===== config.mk =====
export PLATFORM = asap7
export DESIGN_NAME = servo_pos_ramp
export DESIGN_NICKNAME = d
export VERILOG_FILES = /design/src/rtl/servo_pkg.sv /design/src/rtl/servo_angle_mul.sv /design/src/rtl/servo_pos_ramp.sv
export SDC_FILE = /design/constraint.sdc
export NUM_CORES = 1
export LEC_CHECK = 0
export ABC_AREA = 1
export BUFFER_PORTS_ARGS = -buffer_cell BUFx2_ASAP7_75t_R
export CAP_MARGIN = 40
export CELL_PAD_IN_SITES_DETAIL_PLACEMENT = 0
export CELL_PAD_IN_SITES_GLOBAL_PLACEMENT = 2
export CORE_ASPECT_RATIO = 0.75
export CORE_MARGIN = 1.5
export CORE_UTILIZATION = 30
export CORNER = TC
export CTS_BUF_LIST = BUFx4_ASAP7_75t_R BUFx8_ASAP7_75t_R
export DETAILED_ROUTE_END_ITERATION = 16
export PLACE_DENSITY_LB_ADDON = 0.1
export SLEW_MARGIN = 30
export SYNTH_ARGS = -nofsm -noshare
export SYNTH_HDL_FRONTEND = slang
export SYNTH_SLANG_ARGS = --single-unit

===== constraint.sdc =====
# times in ps, capacitances in fF
create_clock -name clk -period 400 [get_ports clk]
set_clock_uncertainty 5 [all_clocks]
set_input_delay 0 -clock clk [delete_from_list [all_inputs] [get_ports clk]]
set_output_delay 0 -clock clk [all_outputs]
set_load 0.5 [all_outputs]

===== src/rtl/servo_pkg.sv =====
// -----------------------------------------------------------------------------
// servo_pkg
// Shared constants and types for the servo PWM path. The PWM generator and the
// position ramp both take PERIOD from here, so their period counters cannot
// drift apart.
//   WIDTH       : width of compare / counter values
//   PERIOD      : terminal count of the PWM period counter (runs 0..PERIOD)
//   ANGLE_W     : command angle width
//   ANGLE_MAX   : largest legal angle in degrees
//   CMP_MIN     : compare value at 0 deg (1 ms pulse)
//   K           : angle scale, compare = CMP_MIN + ((angle*K) >> 8)
//   STEP        : largest compare change per PWM period
//   CMP_NEUTRAL : compare value at 90 deg
// -----------------------------------------------------------------------------
package servo_pkg;

    localparam int WIDTH     = 12;
    localparam int PERIOD    = 3126;
    localparam int ANGLE_W   = 8;
    localparam int ANGLE_MAX = 180;
    localparam int CMP_MIN   = 156;
    localparam int K         = 222;
    localparam int STEP      = 2;

    typedef enum logic [1:0] {
        IDLE = 2'd0,
        MUL  = 2'd1,
        LOAD = 2'd2
    } state_t;

    // Angle (degrees) to compare value, truncating the scaled product.
    function automatic int angle_to_cmp(input int angle_deg, input int cmp_min, input int k);
        return cmp_min + ((angle_deg * k) >> 8);
    endfunction

    localparam int CMP_NEUTRAL = angle_to_cmp(90, CMP_MIN, K);  // 234

endpackage


===== src/rtl/servo_angle_mul.sv =====
// -----------------------------------------------------------------------------
// servo_angle_mul
// Sequential shift-add multiplier: scaled = (angle * K) >> 8.
// MSB-first: each cycle the accumulator doubles and adds K when the current
// angle bit is set, so ANGLE_W cycles after i_start the product is complete.
// Ports:
//   clk, rst   : clock, synchronous active-high reset
//   i_start    : load i_angle and clear the accumulator (one-cycle pulse)
//   i_angle    : multiplicand, already clamped by the caller
//   o_done     : high during the final shift-add step; o_scaled is valid
//                from the following cycle until the next i_start
//   o_scaled   : upper ANGLE_W bits of the ANGLE_W+8 bit product
// -----------------------------------------------------------------------------
module servo_angle_mul
    import servo_pkg::*;
#(
    parameter int ANGLE_W = servo_pkg::ANGLE_W,
    parameter int K       = servo_pkg::K
) (
    input  logic               clk,
    input  logic               rst,
    input  logic               i_start,
    input  logic [ANGLE_W-1:0] i_angle,
    output logic               o_done,
    output logic [ANGLE_W-1:0] o_scaled
);

    // ANGLE_W+8 bits holds (2^ANGLE_W - 1) * K for any K below 256.
    localparam int ACC_W = ANGLE_W + 8;
    localparam int CNT_W = (ANGLE_W > 1) ? $clog2(ANGLE_W) : 1;
    localparam logic [ACC_W-1:0] K_ACC    = ACC_W'(K);
    localparam logic [CNT_W-1:0] LAST_CNT = CNT_W'(ANGLE_W - 1);

    logic [ANGLE_W-1:0] r_a;
    logic [ACC_W-1:0]   r_acc;
    logic [CNT_W-1:0]   r_cnt;
    logic               r_busy;

    always_ff @(posedge clk) begin
        if (rst) begin
            r_a    <= '0;
            r_acc  <= '0;
            r_cnt  <= '0;
            r_busy <= 1'b0;
        end else if (i_start) begin
            r_a    <= i_angle;
            r_acc  <= '0;
            r_cnt  <= '0;
            r_busy <= 1'b1;
        end else if (r_busy) begin
            r_acc <= {r_acc[ACC_W-2:0], 1'b0} + (r_a[ANGLE_W-1] ? K_ACC : '0);
            r_a   <= {r_a[ANGLE_W-2:0], 1'b0};
            r_cnt <= r_cnt + 1'b1;
            if (r_cnt == LAST_CNT) begin
                r_busy <= 1'b0;
            end
        end
    end

    assign o_done   = r_busy && (r_cnt == LAST_CNT);
    assign o_scaled = r_acc[ACC_W-1:8];

endmodule


===== src/rtl/servo_pos_ramp.sv =====
// -----------------------------------------------------------------------------
// servo_pos_ramp
// Upstream stage of the servo PWM generator. Accepts angle commands over a
// valid/ready handshake, converts each to a compare target, and slews cmp_out
// toward that target by at most STEP per PWM period. cmp_out is written only
// on the period tick, which lines up with the generator's own counter, so a
// pulse is never cut short or stretched mid-period.
// Ports:
//   clk, rst   : clock, synchronous active-high reset
//   in_valid   : angle command valid
//   in_angle   : commanded angle in degrees
//   in_ready   : command can be accepted (IDLE only)
//   cmp_out    : compare value delivered to the PWM generator
//   at_target  : cmp_out equals the current target
//   err_range  : last accepted angle exceeded ANGLE_MAX (held until next)
// -----------------------------------------------------------------------------
module servo_pos_ramp
    import servo_pkg::*;
#(
    parameter int WIDTH     = servo_pkg::WIDTH,
    parameter int PERIOD    = servo_pkg::PERIOD,
    parameter int ANGLE_W   = servo_pkg::ANGLE_W,
    parameter int ANGLE_MAX = servo_pkg::ANGLE_MAX,
    parameter int CMP_MIN   = servo_pkg::CMP_MIN,
    parameter int K         = servo_pkg::K,
    parameter int STEP      = servo_pkg::STEP
) (
    input  logic               clk,
    input  logic               rst,
    input  logic               in_valid,
    input  logic [ANGLE_W-1:0] in_angle,
    output logic               in_ready,
    output logic [WIDTH-1:0]   cmp_out,
    output logic               at_target,
    output logic               err_range
);

    localparam logic [WIDTH-1:0]   NEUTRAL_CMP = WIDTH'(angle_to_cmp(90, CMP_MIN, K));
    localparam logic [WIDTH-1:0]   PERIOD_CNT  = WIDTH'(PERIOD);
    localparam logic [WIDTH-1:0]   STEP_CMP    = WIDTH'(STEP);
    localparam logic [WIDTH-1:0]   MIN_CMP     = WIDTH'(CMP_MIN);
    localparam logic [ANGLE_W-1:0] ANGLE_LIMIT = ANGLE_W'(ANGLE_MAX);

    state_t             r_state;
    logic               r_ready;
    logic               r_err;
    logic [WIDTH-1:0]   r_target;
    logic [WIDTH-1:0]   r_cmp;
    logic [WIDTH-1:0]   r_count;

    logic               w_tick;
    logic               w_accept;
    logic               w_over;
    logic               w_mul_done;
    logic [ANGLE_W-1:0] w_angle_sat;
    logic [ANGLE_W-1:0] w_scaled;
    logic [WIDTH-1:0]   w_rise;
    logic [WIDTH-1:0]   w_fall;

    assign w_tick      = (r_count == PERIOD_CNT);
    assign w_accept    = in_valid & r_ready;
    assign w_over      = (in_angle > ANGLE_LIMIT);
    assign w_angle_sat = w_over ? ANGLE_LIMIT : in_angle;

    servo_angle_mul #(
        .ANGLE_W (ANGLE_W),
        .K       (K)
    ) u_mul (
        .clk      (clk),
        .rst      (rst),
        .i_start  (w_accept),
        .i_angle  (w_angle_sat),
        .o_done   (w_mul_done),
        .o_scaled (w_scaled)
    );

    // Period counter: mirrors the PWM generator's counter, 0..PERIOD.
    always_ff @(posedge clk) begin
        if (rst || w_tick) begin
            r_count <= '0;
        end else begin
            r_count <= r_count + 1'b1;
        end
    end

    // Command FSM. The multiplier is started by the accept itself, so MUL
    // lasts exactly as long as the multiplier's ANGLE_W steps.
    always_ff @(posedge clk) begin
        if (rst) begin
            r_state  <= IDLE;
            r_ready  <= 1'b1;
            r_err    <= 1'b0;
            r_target <= NEUTRAL_CMP;
        end else begin
            case (r_state)
                IDLE: begin
                    if (w_accept) begin
                        r_err   <= w_over;
                        r_ready <= 1'b0;
                        r_state <= MUL;
                    end
                end
                MUL: begin
                    if (w_mul_done) begin
                        r_state <= LOAD;
                    end
                end
                LOAD: begin
                    r_target <= MIN_CMP + WIDTH'(w_scaled);
                    r_ready  <= 1'b1;
                    r_state  <= IDLE;
                end
                default: begin
                    r_ready <= 1'b1;
                    r_state <= IDLE;
                end
            endcase
        end
    end

    // Ramp. Reads r_target before any same-cycle LOAD lands, so a LOAD on a
    // tick only takes effect at the following tick. Retargeting mid-ramp
    // continues from the current cmp_out, so there is never a jump.
    assign w_rise = r_target - r_cmp;
    assign w_fall = r_cmp - r_target;

    always_ff @(posedge clk) begin
        if (rst) begin
            r_cmp <= NEUTRAL_CMP;
        end else if (w_tick) begin
            if (r_target >= r_cmp) begin
                r_cmp <= (w_rise <= STEP_CMP) ? r_target : (r_cmp + STEP_CMP);
            end else begin
                r_cmp <= (w_fall <= STEP_CMP) ? r_target : (r_cmp - STEP_CMP);
            end
        end
    end

    assign in_ready  = r_ready;
    assign cmp_out   = r_cmp;
    assign err_range = r_err;
    assign at_target = (r_cmp == r_target);

endmodule


# Yosys cells after proc, flatten, opt, wreduce, memory -nomap -nowiden
# Index checks and enable logic that the tools add are counted.
[totals]
reg_bits = 68
input_bits = 11
out_inout_bits = 15
elab_cells = 54
[op_classes]
add_sub_neg = 8
magnitude_cmp = 4
eq_ne = 7
n_mux = 15
bitwise_logic = 2
n_reduce_logical = 8
[op_table]
columns = ["cell", "n"]
rows = [
  ["12-bit two-way mux", 3],
  ["8-bit two-way mux", 4],
  ["12-bit by 2-bit less-or-equal comparator with 1-bit output (second input constant)", 2],
  ["12-bit subtractor", 2],
  ["16-bit adder", 1],
  ["12-bit by 1-bit adder with 12-bit output (second input constant)", 1],
  ["12-bit by 2-bit adder with 12-bit output (second input constant)", 1],
  ["12-bit equality test", 1],
  ["12-bit equality test (second input constant)", 1],
  ["12-bit >= comparator", 1],
  ["12-bit by 2-bit subtractor with 12-bit output (second input constant)", 1],
  ["8-bit by 8-bit adder with 9-bit output (first input constant)", 1],
  ["8-bit greater-than comparator (second input constant)", 1],
  ["2-bit AND reduction", 3],
  ["1-bit two-way mux", 4],
  ["2-bit two-way mux", 2],
  ["2-bit by 1-bit != test with 1-bit output (second input constant)", 2],
  ["2-bit case mux with 2 select lines", 1],
  ["3-bit by 1-bit adder with 3-bit output (second input constant)", 1],
  ["3-bit equality test (second input constant)", 1],
  ["2-bit by 1-bit equality test with 1-bit output (second input constant)", 1],
  ["2-bit equality test (second input constant)", 1],
  ["2-bit zero test", 1],
  ["1-bit case mux with 2 select lines", 1],
  ["6 further kinds", 6],
]

# Logic depth before layout (Yosys ltp)
# Gate-level depths: netlist (run 1).
[logic_depth]
word_depth = 4
ltp_mapped = 17
ltp_nobuf = 16

# Modules after synthesis
# A second synthesis (run 1) with hierarchy kept.
[hier_totals]
cells_unflattened = 689
hier_area_um2 = 80.088
[modules_own_cells]
columns = ["module", "n_inst", "cells_each", "area_each_um2", "seq_area_each_um2"]
rows = [
  ["servo_pos_ramp", 1, 511, 58.422, 10.789],
  ["servo_angle_mul", 1, 178, 21.666, 7.873],
]

# Worst setup path before layout (run 1)
# Ideal clock, no wire load.
[synth_path]
kind = "register to register"
start = "register r_target[2]"
end = "register r_cmp[4] (netlist: cmp_out[4])"
setup_ps = 21.0
arrival_ps = 375.3
path_slack_ps = -1.3
stages_incl_launch_ff = 13
n_path_buf = 0
synth_period_minus_slack_ps = 401.3
path_cell_list = "DFFHQNx1 INVx1 NAND2x1 AOI21x1 AOI21x1 NOR3x1 OAI21x1 AOI22x1 NAND2x2 NOR2x2 OAI21x1 NOR2x1 OAI21x1"
[synth_between]
elab_chain_cells = 4
[synth_lines]
columns = ["element", "line", "rtl"]
rows = [
  ["from (decl)", "servo_pos_ramp.sv:47", "logic [WIDTH-1:0] r_target;"],
  ["from (signal assigned)", "servo_pos_ramp.sv:109", "r_target <= MIN_CMP + WIDTH'(w_scaled);"],
  ["12-bit subtractor, on equally long branches", "servo_pos_ramp.sv:125, servo_pos_ramp.sv:124", ""],
  ["12-bit by 2-bit less-or-equal comparator with 1-bit output, on equally long branches", "servo_pos_ramp.sv:134, servo_pos_ramp.sv:132", ""],
  ["12-bit two-way mux, on equally long branches", "servo_pos_ramp.sv:134, servo_pos_ramp.sv:132", ""],
  ["12-bit two-way mux (*)", "servo_pos_ramp.sv:131", "if (r_target >= r_cmp) begin"],
  ["to (signal assigned)", "servo_pos_ramp.sv:132", "r_cmp <= (w_rise <= STEP_CMP) ? r_target : (r_cmp + STEP_CMP);"],
  ["to (signal assigned)", "servo_pos_ramp.sv:134", "r_cmp <= (w_fall <= STEP_CMP) ? r_target : (r_cmp - STEP_CMP);"],
  ["to (decl)", "servo_pos_ramp.sv:48", "logic [WIDTH-1:0] r_cmp;"],
]
# Every way passes the cells marked *; elsewhere a longest branch is shown, timed or not.
# A chain may end at the register's enable or synchronous reset.

# Final worst setup path (run 1)
[layout_path]
start = "register r_cmp[2] (netlist: cmp_out[2])"
end = "register r_cmp[1] (netlist: cmp_out[1])"
[layout_between]
elab_chain_cells = 4
[layout_lines]
columns = ["element", "line"]
rows = [
  ["12-bit subtractor, on equally long branches", "servo_pos_ramp.sv:125, servo_pos_ramp.sv:124"],
  ["12-bit by 2-bit less-or-equal comparator with 1-bit output, on equally long branches", "servo_pos_ramp.sv:134, servo_pos_ramp.sv:132"],
  ["12-bit two-way mux, on equally long branches", "servo_pos_ramp.sv:134, servo_pos_ramp.sv:132"],
  ["12-bit two-way mux (*)", "servo_pos_ramp.sv:131"],
]
# Marks and branches as above.

==> flow_summary.ini, run 1 <==
[final_layout]
fin_nets = 845
fill_cells = 1369
final_cells = 941
synthToLayoutAreaGrowth_pct = 18.56
drive_gt1_share_pct = 36.56
antenna_cells = 0
post-route-cell-area_um2 = 95.56
final_common_cell = NAND2x1
mostFrequentLayoutCells = NAND2x1 (96), BUFx3 (89), INVx1 (87)

[power]
vdd_drop_max_mv = 1.995
p_leak_nw = 110.9
p_total_uw = 388.8
p_per_area_nw_per_um2 = 4069

[worst_setup_path]
critPathLaunchType = flop
cp_max_fo = 6
cp_num_buf_inv = 1
cp-end-kind = flop
critPathKind = reg -> reg
arrival_ps = 447
crit_family = XOR/XNOR gates
slowest_stage = DFFHQNx2
crit_chain = XOR2x2, NOR2x2, NAND2x2, OAI21x1, XOR2x2, NAND2x1, NOR2x1, NAND2x1, OAI21x1, OAI21x1, INVx2, NAND2x1, AOI21x1
critPathRequiredTime_ps = 445
max_stage_delay_ps = 80

[timing]
tightest_slew_ps = 108.9
fin_crit_sh_pct = 100.6
fin_tns_setup_ps = -4.166
hold_violations = 0
fin_ws_ps = -2.394
maxSlewViolCount = 0
relSlewSlack_pct = 65.96
fmax_ghz = 2.485
setup_viol = 2
rsz0062_at_grt = yes
finalCriticalPeriod_ps = 402.4

[route]
m2Wirelength_um = 999
num_vias = 6070
via_per_inst = 6.451
ant_nets = 0
initialDrtViolationCount = 56
wl_per_cell_um = 2.099
dr_wl_m3_um = 866
drtPass1Iterations = 4
wl_m4_um = 82
wl_um = 1975
drc = 0

[job]
drv_cap = 0

[logic_synthesis]
ys.flop_type = DFFHQNx1
synth.cell_area_um2 = 80.60
yosysUniqueCellTypes = 35
avgSynthCellArea_um2 = 0.1153
synth_cells = 699
ys_seq_elements = 64
yosys_warnings = 1
syn-num-nets = 711
ys_seq_area_share_pct = 23.15
synthArstFlopShare_pct = 0

[global_routing]
grt_pass1_vias = 5646
grt_start_max_net_pins = 23
grtUsageTotal_pct = 6.384
grt_overflow = 0
grt_pass1_wl_um = 3039

[floorplan]
ios = 26
die_area_um2 = 377.0
coreArea_um2 = 265.4
die_h_um = 17.20
start_util_pct = 30.37
rows = 52
die_x_um = 21.93

[clocking]
h-tree-depth = 3
cts_tree = built
clock-root-buffer = BUFx4
clk_latency_ps = 65
cts_buffer_depth = 2
cts_made_buffers = 9
clk_pin_slew_ps = 24
cts_sinks = 64

[place]
place_inst = 881
portBuffers = 25
gp_congestion = 0.5732
dp_slack_ps = -31.07
dp_hpwl_um = 1647
placed_area_um2 = 90.10

[run_status]
violations = setup timing
status = finished with violations

[min_path]
hold_class = in -> reg
logic make-up (layout without fill, tap and decap cells):
| group | count (synthesis) | in the layout | synth area share, % |
|---|---|---|---|
| xor gates and xnor gates | 51 | 51 | 10.15 |
| AOI/OAI and AO/OA | 184 | 184 | 25.09 |
| DFF | 64 | 64 | 23.15 |
| buffers and inverters | 123 | 261 | 8.231 |
| adders and majority gates | 1 | 1 | 0.2533 |
| and+or+nand+nor | 276 | 276 | 33.12 |
worst paths after layout:
kind / slack [ps] / from / to / cells after the start
min: 5 / in_valid / r_state[0] / 4
max: -2 / cmp_out[2] / cmp_out[1] / 13
min reg2reg: 55 / u_mul.r_cnt[1] / u_mul.r_cnt[1] / 1
max reg2reg: -2 / cmp_out[2] / cmp_out[1] / 13
worst register-to-register path: stages (launching register included):
cell and delay, ps:
DFFHQNx2 80, XOR2x2 57, NOR2x2 23, NAND2x2 22, OAI21x1 16, XOR2x2 42
NAND2x1 12, NOR2x1 13, NAND2x1 13, OAI21x1 27, OAI21x1 38, INVx2 15
NAND2x1 12, AOI21x1 16
synthesized netlist by cell type, types with 10 or more instances:
| cell type | instances | share of area [%] |
|---|---|---|
| BUFx2 | 12 | 1.1 |
| NAND2x1 | 99 | 11 |
| INVx1 | 90 | 4.9 |
| OAI21x1 | 36 | 5.2 |
| XOR2x2 | 43 | 8.6 |
| AND2x2 | 22 | 2.4 |
| NOR2x1 | 82 | 8.9 |
| OA21x2 | 31 | 3.9 |
| INVx2 | 10 | 0.72 |
| DFFHQNx1 | 64 | 23 |
| NAND3x1 | 17 | 3.4 |
| AO21x1 | 38 | 4.1 |
| AND3x1 | 25 | 2.7 |
| AOI21x1 | 64 | 9.3 |
state kept, by name, indices dropped and copies added (netlist names):
signal / count
u_mul.r_cnt: 3
r_state: 2
r_target: 9
r_count: 12
u_mul.r_acc: 15
u_mul.r_a: 8
in_ready: 1
u_mul.r_busy: 1
cmp_out: 12
err_range: 1
where the power goes:
group	switching (mW)	total (mW)	internal (mW)
Combinational	0.0276	0.0553	0.0277
Clock	0.0767	0.131	0.0541
Sequential	0.00505	0.203	0.198
repair_timing:
action / in CTS / in global routing
hold buffers: 29 / 1
pin swaps: 3 / 28
setup endpoints to repair: 9 / 9
hold endpoints to repair: 14 / 1
setup buffers: 6 / 9
resized for setup: 4 / 6
layer usage:
| metal | global-route usage [%] | share of wire (%) |
|---|---|---|
| M3 | 11.33 | 44 |
| M4 | 1.394 | 4.2 |
| M6 | 0 | 0 |
| M2 | 17.31 | 51 |
| M7 | 0 | 0 |
| M5 | 1.060 | 1.3 |
area by class of cell:
class	instances	area [um2]	area share, %
Clock inverter	5	0.3937	0.4120
Inverter	101	4.651	4.867
Multi-Input combinational cell	512	55.74	58.33
Sequential cell	64	18.71	19.58
Tap cell	104	3.033	3.174
Timing Repair Buffer	145	11.94	12.50
Clock buffer	10	1.094	1.144
per-stage QoR:
stage                     util, %  hold slack, ps
after floorplan                 -           15.47
after global placement      33.96           34.16
after detailed placement    33.96           34.35
after CTS                   35.59           1.149
after global routing        36.01           2.809
final                       36.01           5.235
Note: power is estimated with default switching activity, not from simulation.
==> run 2: changes to the inputs <==
--- a/config.mk
+++ b/config.mk
@@ -14,7 +14,7 @@
 export CORE_MARGIN = 1.5
 export CORE_UTILIZATION = 30
 export CORNER = TC
-export CTS_BUF_LIST = BUFx4_ASAP7_75t_R BUFx8_ASAP7_75t_R
+export CTS_CLUSTER_DIAMETER = 8
 export DETAILED_ROUTE_END_ITERATION = 16
 export PLACE_DENSITY_LB_ADDON = 0.1
 export SLEW_MARGIN = 30
==> flow_summary.ini, run 2 (synthesis results as in run 1) <==
[run_status]
status = finished with violations
violations = setup timing

[clocking]
h-tree-depth = 3
cts_tree = built
clock-root-buffer = BUFx4
clk_pin_slew_ps = 24
cts_made_buffers = 9
cts_buffer_depth = 2
clk_latency_ps = 65
cts_sinks = 64

[final_layout]
antenna_cells = 0
final_core_util_pct = 36.05
multi_input_area_um2 = 55.74
post-route-cell-area_um2 = 95.67
synthToLayoutAreaGrowth_pct = 18.71
fill_cells = 1370
regMostFlops = u_mul.r_acc
largest_register_ffs = 15
final_common_cell = NAND2x1
seq_area_um2 = 18.71
drive_gt1_share_pct = 36.25
fin_nets = 841
mostFrequentLayoutCells = NAND2x1 (96), INVx1 (87), BUFx3 (87)

[worst_setup_path]
critPathLaunchType = flop
timing.reg2reg.setup_slack_ps = -4
critPathRequiredTime_ps = 444
slowest_stage = DFFHQNx2
cp_num_buf_inv = 1
cp-end-kind = flop
critPathKind = reg -> reg
crit_family = simple AND/OR/NAND/NOR gates
cp_max_fo = 6
crit_path_frequent_cell = NAND3x1
crit_chain = XOR2x2, NOR2x2, BUFx3, NAND3x1, NAND3x1, NAND3x1, NOR2x1, NAND2x2, NOR2x2, OAI21x1, AOI21x1, AOI21x1
arrival_ps = 449
max_stage_delay_ps = 81

[route]
top_layer = M5
initialDrtViolationCount = 53
num_vias = 6066
ant_nets = 0
drc = 0
dr_wl_m3_um = 861
wl_um = 1966
drtPass1Iterations = 4
wl_m4_um = 81
m2Wirelength_um = 1000
wl_per_cell_um = 2.098
via_per_inst = 6.474

[job]
drv_cap = 0

[timing]
hold_ws_ps = 4.473
fin_ws_ps = -4.160
fin_crit_sh_pct = 101.0
relSlewSlack_pct = 66.16
setup_viol = 3
hold_violations = 0
maxSlewViolCount = 0
fmax_ghz = 2.474
fin_tns_setup_ps = -11.04
rsz0062_at_grt = yes
tightest_slew_ps = 108.3
finalCriticalPeriod_ps = 404.2

[place]
portBuffers = 25
dp_hpwl_um = 1647
gp_congestion = 0.5732
placed_area_um2 = 90.10

[floorplan]
rows = 52
die_area_um2 = 377.0
die_h_um = 17.20
die_x_um = 21.93
coreArea_um2 = 265.4
ios = 26
start_util_pct = 30.37

[global_routing]
grt_start_max_net_pins = 23
grt_overflow = 0
grtUsageTotal_pct = 6.371
grt_pass1_vias = 5643
grt_pass1_wl_um = 3035

[power]
vdd_drop_max_mv = 1.824
p_per_area_nw_per_um2 = 4368
p_leak_nw = 111.1

[min_path]
hold_class = in -> reg
run 2: path summary, 6_finish.rpt:
kind                                startpoint             end  depth (start not counted)
worst max-delay path                cmp_out[2]      cmp_out[1]                         12
worst min-delay path               in_angle[0]    u_mul.r_a[0]                          5
worst max register to register      cmp_out[2]      cmp_out[1]                         12
worst min register to register  u_mul.r_cnt[1]  u_mul.r_cnt[1]                          1
run 2: timing repair:
| item | CTS | global route |
|---|---|---|
| pin swaps | 3 | 28 |
| hold endpoints to repair | 14 | 0 |
| hold buffers | 28 | 0 |
| setup buffers | 6 | 7 |
| gates cloned | 0 | 0 |
| gates resized for setup | 4 | 6 |
| setup endpoints to repair | 10 | 9 |
run 2: through the flow:
stage / instances / total power, mW / worst slack, ps
4_1_cts: 930 / 0.4219 / 0.1033
2_1_floorplan: 699 / 0.2522 / 0.2434
3_5_place_dp: 881 / 0.2605 / -31.07
6_report: 937 / 0.4179 / -4.160
5_1_grt: 937 / 0.4310 / -16.92
3_3_place_gp: 881 / 0.2604 / -38.18
run 2: worst register-to-register path: cells and delay by family, from the launching register on:
family / cells / stage delay (ps)
AO/OA/AOI/OAI: 3 / 74
XOR/XNOR: 1 / 56
buffers and inverters: 1 / 28
flip-flops: 1 / 81
AND/OR/NAND/NOR: 7 / 147
run 2: layout make-up:
class,instances,area share (%)
Tap cell,104,3.170
Clock inverter,3,0.2591
Multi-Input combinational cell,512,58.26
Inverter,101,4.861
Sequential cell,64,19.55
Clock buffer,12,1.753
Timing Repair Buffer,141,12.15
run 2: layer usage:
metal | GRT usage, % | vias to the layer above
M3 | 11.35 | 161
M6 | 0 | 0
M5 | 0.9647 | 0
M4 | 1.466 | 22
M7 | 0 | -
M1 | - | 2504
M2 | 17.24 | 3379
run 2: power by group:
part | internal (mW) | switching [mW]
clock network | 0.0837 | 0.0766
registers | 0.198 | 0.00506
logic | 0.0273 | 0.0275
total | 0.309 | 0.109
==> run 3: changes to the inputs <==
--- a/config.mk
+++ b/config.mk
@@ -5,7 +5,6 @@
 export SDC_FILE = /design/constraint.sdc
 export NUM_CORES = 1
 export LEC_CHECK = 0
-export ABC_AREA = 1
 export BUFFER_PORTS_ARGS = -buffer_cell BUFx2_ASAP7_75t_R
 export CAP_MARGIN = 40
 export CELL_PAD_IN_SITES_DETAIL_PLACEMENT = 0
@@ -17,7 +16,6 @@
 export CTS_CLUSTER_DIAMETER = 8
 export DETAILED_ROUTE_END_ITERATION = 16
 export PLACE_DENSITY_LB_ADDON = 0.1
-export SLEW_MARGIN = 30
 export SYNTH_ARGS = -nofsm -noshare
 export SYNTH_HDL_FRONTEND = slang
 export SYNTH_SLANG_ARGS = --single-unit
==> flow_summary.ini, run 3 <==
[floorplan]
start_util_pct = 30.87
coreArea_um2 = 228.8
rows = 48
ios = 26
die_area_um2 = 337.5
die_h_um = 16.29
die_x_um = 20.72

[logic_synthesis]
yosys_warnings = 1
synthArstFlopShare_pct = 0
synthTopCellsByCount = DFFHQNx1 (64), NAND2x1 (54), AND3x1 (48)
synth.cell_area_um2 = 70.64
synth_cells = 573
avgSynthCellArea_um2 = 0.1233
yosys-top-cells-area = DFFHQNx1 (26%), NAND2x1 (6.7%), XNOR2x2 (6.1%)
ys.flop_type = DFFHQNx1
ys_seq_area_share_pct = 26.42
yosysMostFrequentCell = DFFHQNx1
ys_seq_elements = 64
synth_top_area_cell = DFFHQNx1
syn-num-nets = 585
synth_top_area_share_pct = 26.42
yosysUniqueCellTypes = 41

[route]
dr_wl_m3_um = 772
wl_per_cell_um = 2.254
num_vias = 5832
drc = 0
wl_um = 1855
via_per_inst = 7.086
ant_nets = 0
initialDrtViolationCount = 119
wl_m4_um = 117
drtPass1Iterations = 4
m2Wirelength_um = 933

[final_layout]
antenna_cells = 0
drive_gt1_share_pct = 48.14
fin_nets = 734
largest_register_ffs = 15
regMostFlops = u_mul.r_acc
final_core_util_pct = 37.92
mostFrequentLayoutCells = BUFx3 (106), DFFHQNx1 (64), BUFx2 (61)
final_common_cell = BUFx3
post-route-cell-area_um2 = 86.78
synthToLayoutAreaGrowth_pct = 22.85

[clocking]
clock-root-buffer = BUFx4
clk_pin_slew_ps = 22
clk_latency_ps = 64
cts_buffer_depth = 2
cts_tree = built
cts_made_buffers = 9
cts_sinks = 64
h-tree-depth = 3

[worst_setup_path]
cp-startpoint = r_target[5]
critPathLaunchType = flop
arrival_ps = 488
endpoint = cmp_out[0]
reg2regPathDepth = 10
cp_max_fo = 7
r2r-end = cmp_out[0]
critPathKind = reg -> reg
timing.rr.start = r_target[5]
timing.reg2reg.setup_slack_ps = -35
critPathRequiredTime_ps = 452
cp-end-kind = flop

[global_routing]
grtUsageTotal_pct = 6.683
grt_pass1_vias = 5355
grt_overflow = 0
grt_pass1_wl_um = 2850
grt_start_max_net_pins = 24

[timing]
hold_violations = 0
fmax_ghz = 2.296
fin_ws_ps = -35.45
fin_crit_sh_pct = 108.9
relSlewSlack_pct = 66.21
setup_viol = 11
rsz0062_at_grt = yes
finalCriticalPeriod_ps = 435.5
fin_tns_setup_ps = -290.5
tightest_slew_ps = 108.1
maxSlewViolCount = 0

[job]
drv_cap = 0

[place]
portBuffers = 25
gp_congestion = 0.5861
dp_hpwl_um = 1453
placed_area_um2 = 81.59

[run_status]
violations = setup timing
status = finished with violations

[min_path]
hold_class = in -> reg

[power]
p_total_uw = 381.9
p_leak_nw = 105.0
vdd_drop_max_mv = 1.513
p_per_area_nw_per_um2 = 4401
## run 3: changes by cell type after synthesis, moves of 13 or more
cell	previous run	this run
AND3x1	25	48
NOR2x1	82	16
INVx1	90	36
XOR2x2	43	12
OA211x2	5	26
XNOR2x2	8	27
AOI211x1	1	14
AOI21x1	64	14
OR3x1	5	32
AND2x2	22	37
NAND2x1	99	54
NAND3x1	17	1
OAI21x1	36	20
## run 3: report_power, final
| part | switching [mW] | internal (mW) |
|---|---|---|
| sequential | 0.00434 | 0.195 |
| combinational | 0.0231 | 0.0248 |
| clock | 0.0699 | 0.0645 |
| total | 0.0974 | 0.284 |
## run 3: cells by family after synthesis
| family | Yosys count | synth area share, % |
|---|---|---|
| simple gates | 225 | 28.88 |
| compound gates | 161 | 27.00 |
| buf+inv | 76 | 7.079 |
| flops | 64 | 26.42 |
| xor+xnor | 42 | 9.598 |
| fa+ha+maj | 5 | 1.032 |
## run 3: worst min path at each step
| stage | from | endpoint | depth (start not counted) |
|---|---|---|---|
| 6_report | in_valid | in_ready | 6 |
| 5_1_grt | in_valid | in_ready | 6 |
| 4_1_cts | in_angle[7] | u_mul.r_a[4] | 5 |
| 3_5_place_dp | in_valid | in_ready | 3 |
| 3_3_place_gp | in_valid | in_ready | 3 |
| 2_1_floorplan | rst | cmp_out[11] | 2 |
## run 3: routing by layer
layer  vias to the layer above  part of all wire, %  global-route usage (%)
M1                        2306                    -                       -
M2                        3258                   50                   18.24
M3                         239                   42                   11.27
M4                          29                  6.3                   1.922
M5                           0                  1.7                   1.145
M6                           0                    0                       0
M7                           -                    0                       0
## run 3: worst max-delay path, cell delays in order, from the launching register on
cell	delay, ps
DFFHQNx1	66
XNOR2x2	45
AND2x4	28
AND4x1	33
AOI211x1	12
OA211x2	40
OR5x1	46
OR4x1	50
AND2x4	30
OR4x1	33
OA211x2	38
## run 3: layout make-up
class                           count  area (um2)
Tap cell                           96       2.799
Multi-Input combinational cell    433       47.12
Sequential cell                    64       18.66
Clock buffer                       14       1.458
Timing Repair Buffer              171       14.52
Inverter                           43       2.070
Fill cell                        1152       142.1
Clock inverter                      2      0.1458
## run 3: metrics by stage
stage	setup slack (ps)	hold WS, ps	cells
after CTS	-36.99	0.3388	816
after global routing	-44.06	0.4106	823
after detailed placement	-43.12	26.96	762
after floorplan	-33.36	2.599	573
final	-35.45	3.760	823
after global placement	-44.09	27.47	762
## run 3: what timing repair did
action / in CTS / in global routing
hold buffers: 32 / 1
resized for setup: 3 / 0
setup endpoints to repair: 12 / 12
setup buffers: 6 / 6
pin swaps: 9 / 13
endpoints found under the hold margin: 22 / 1
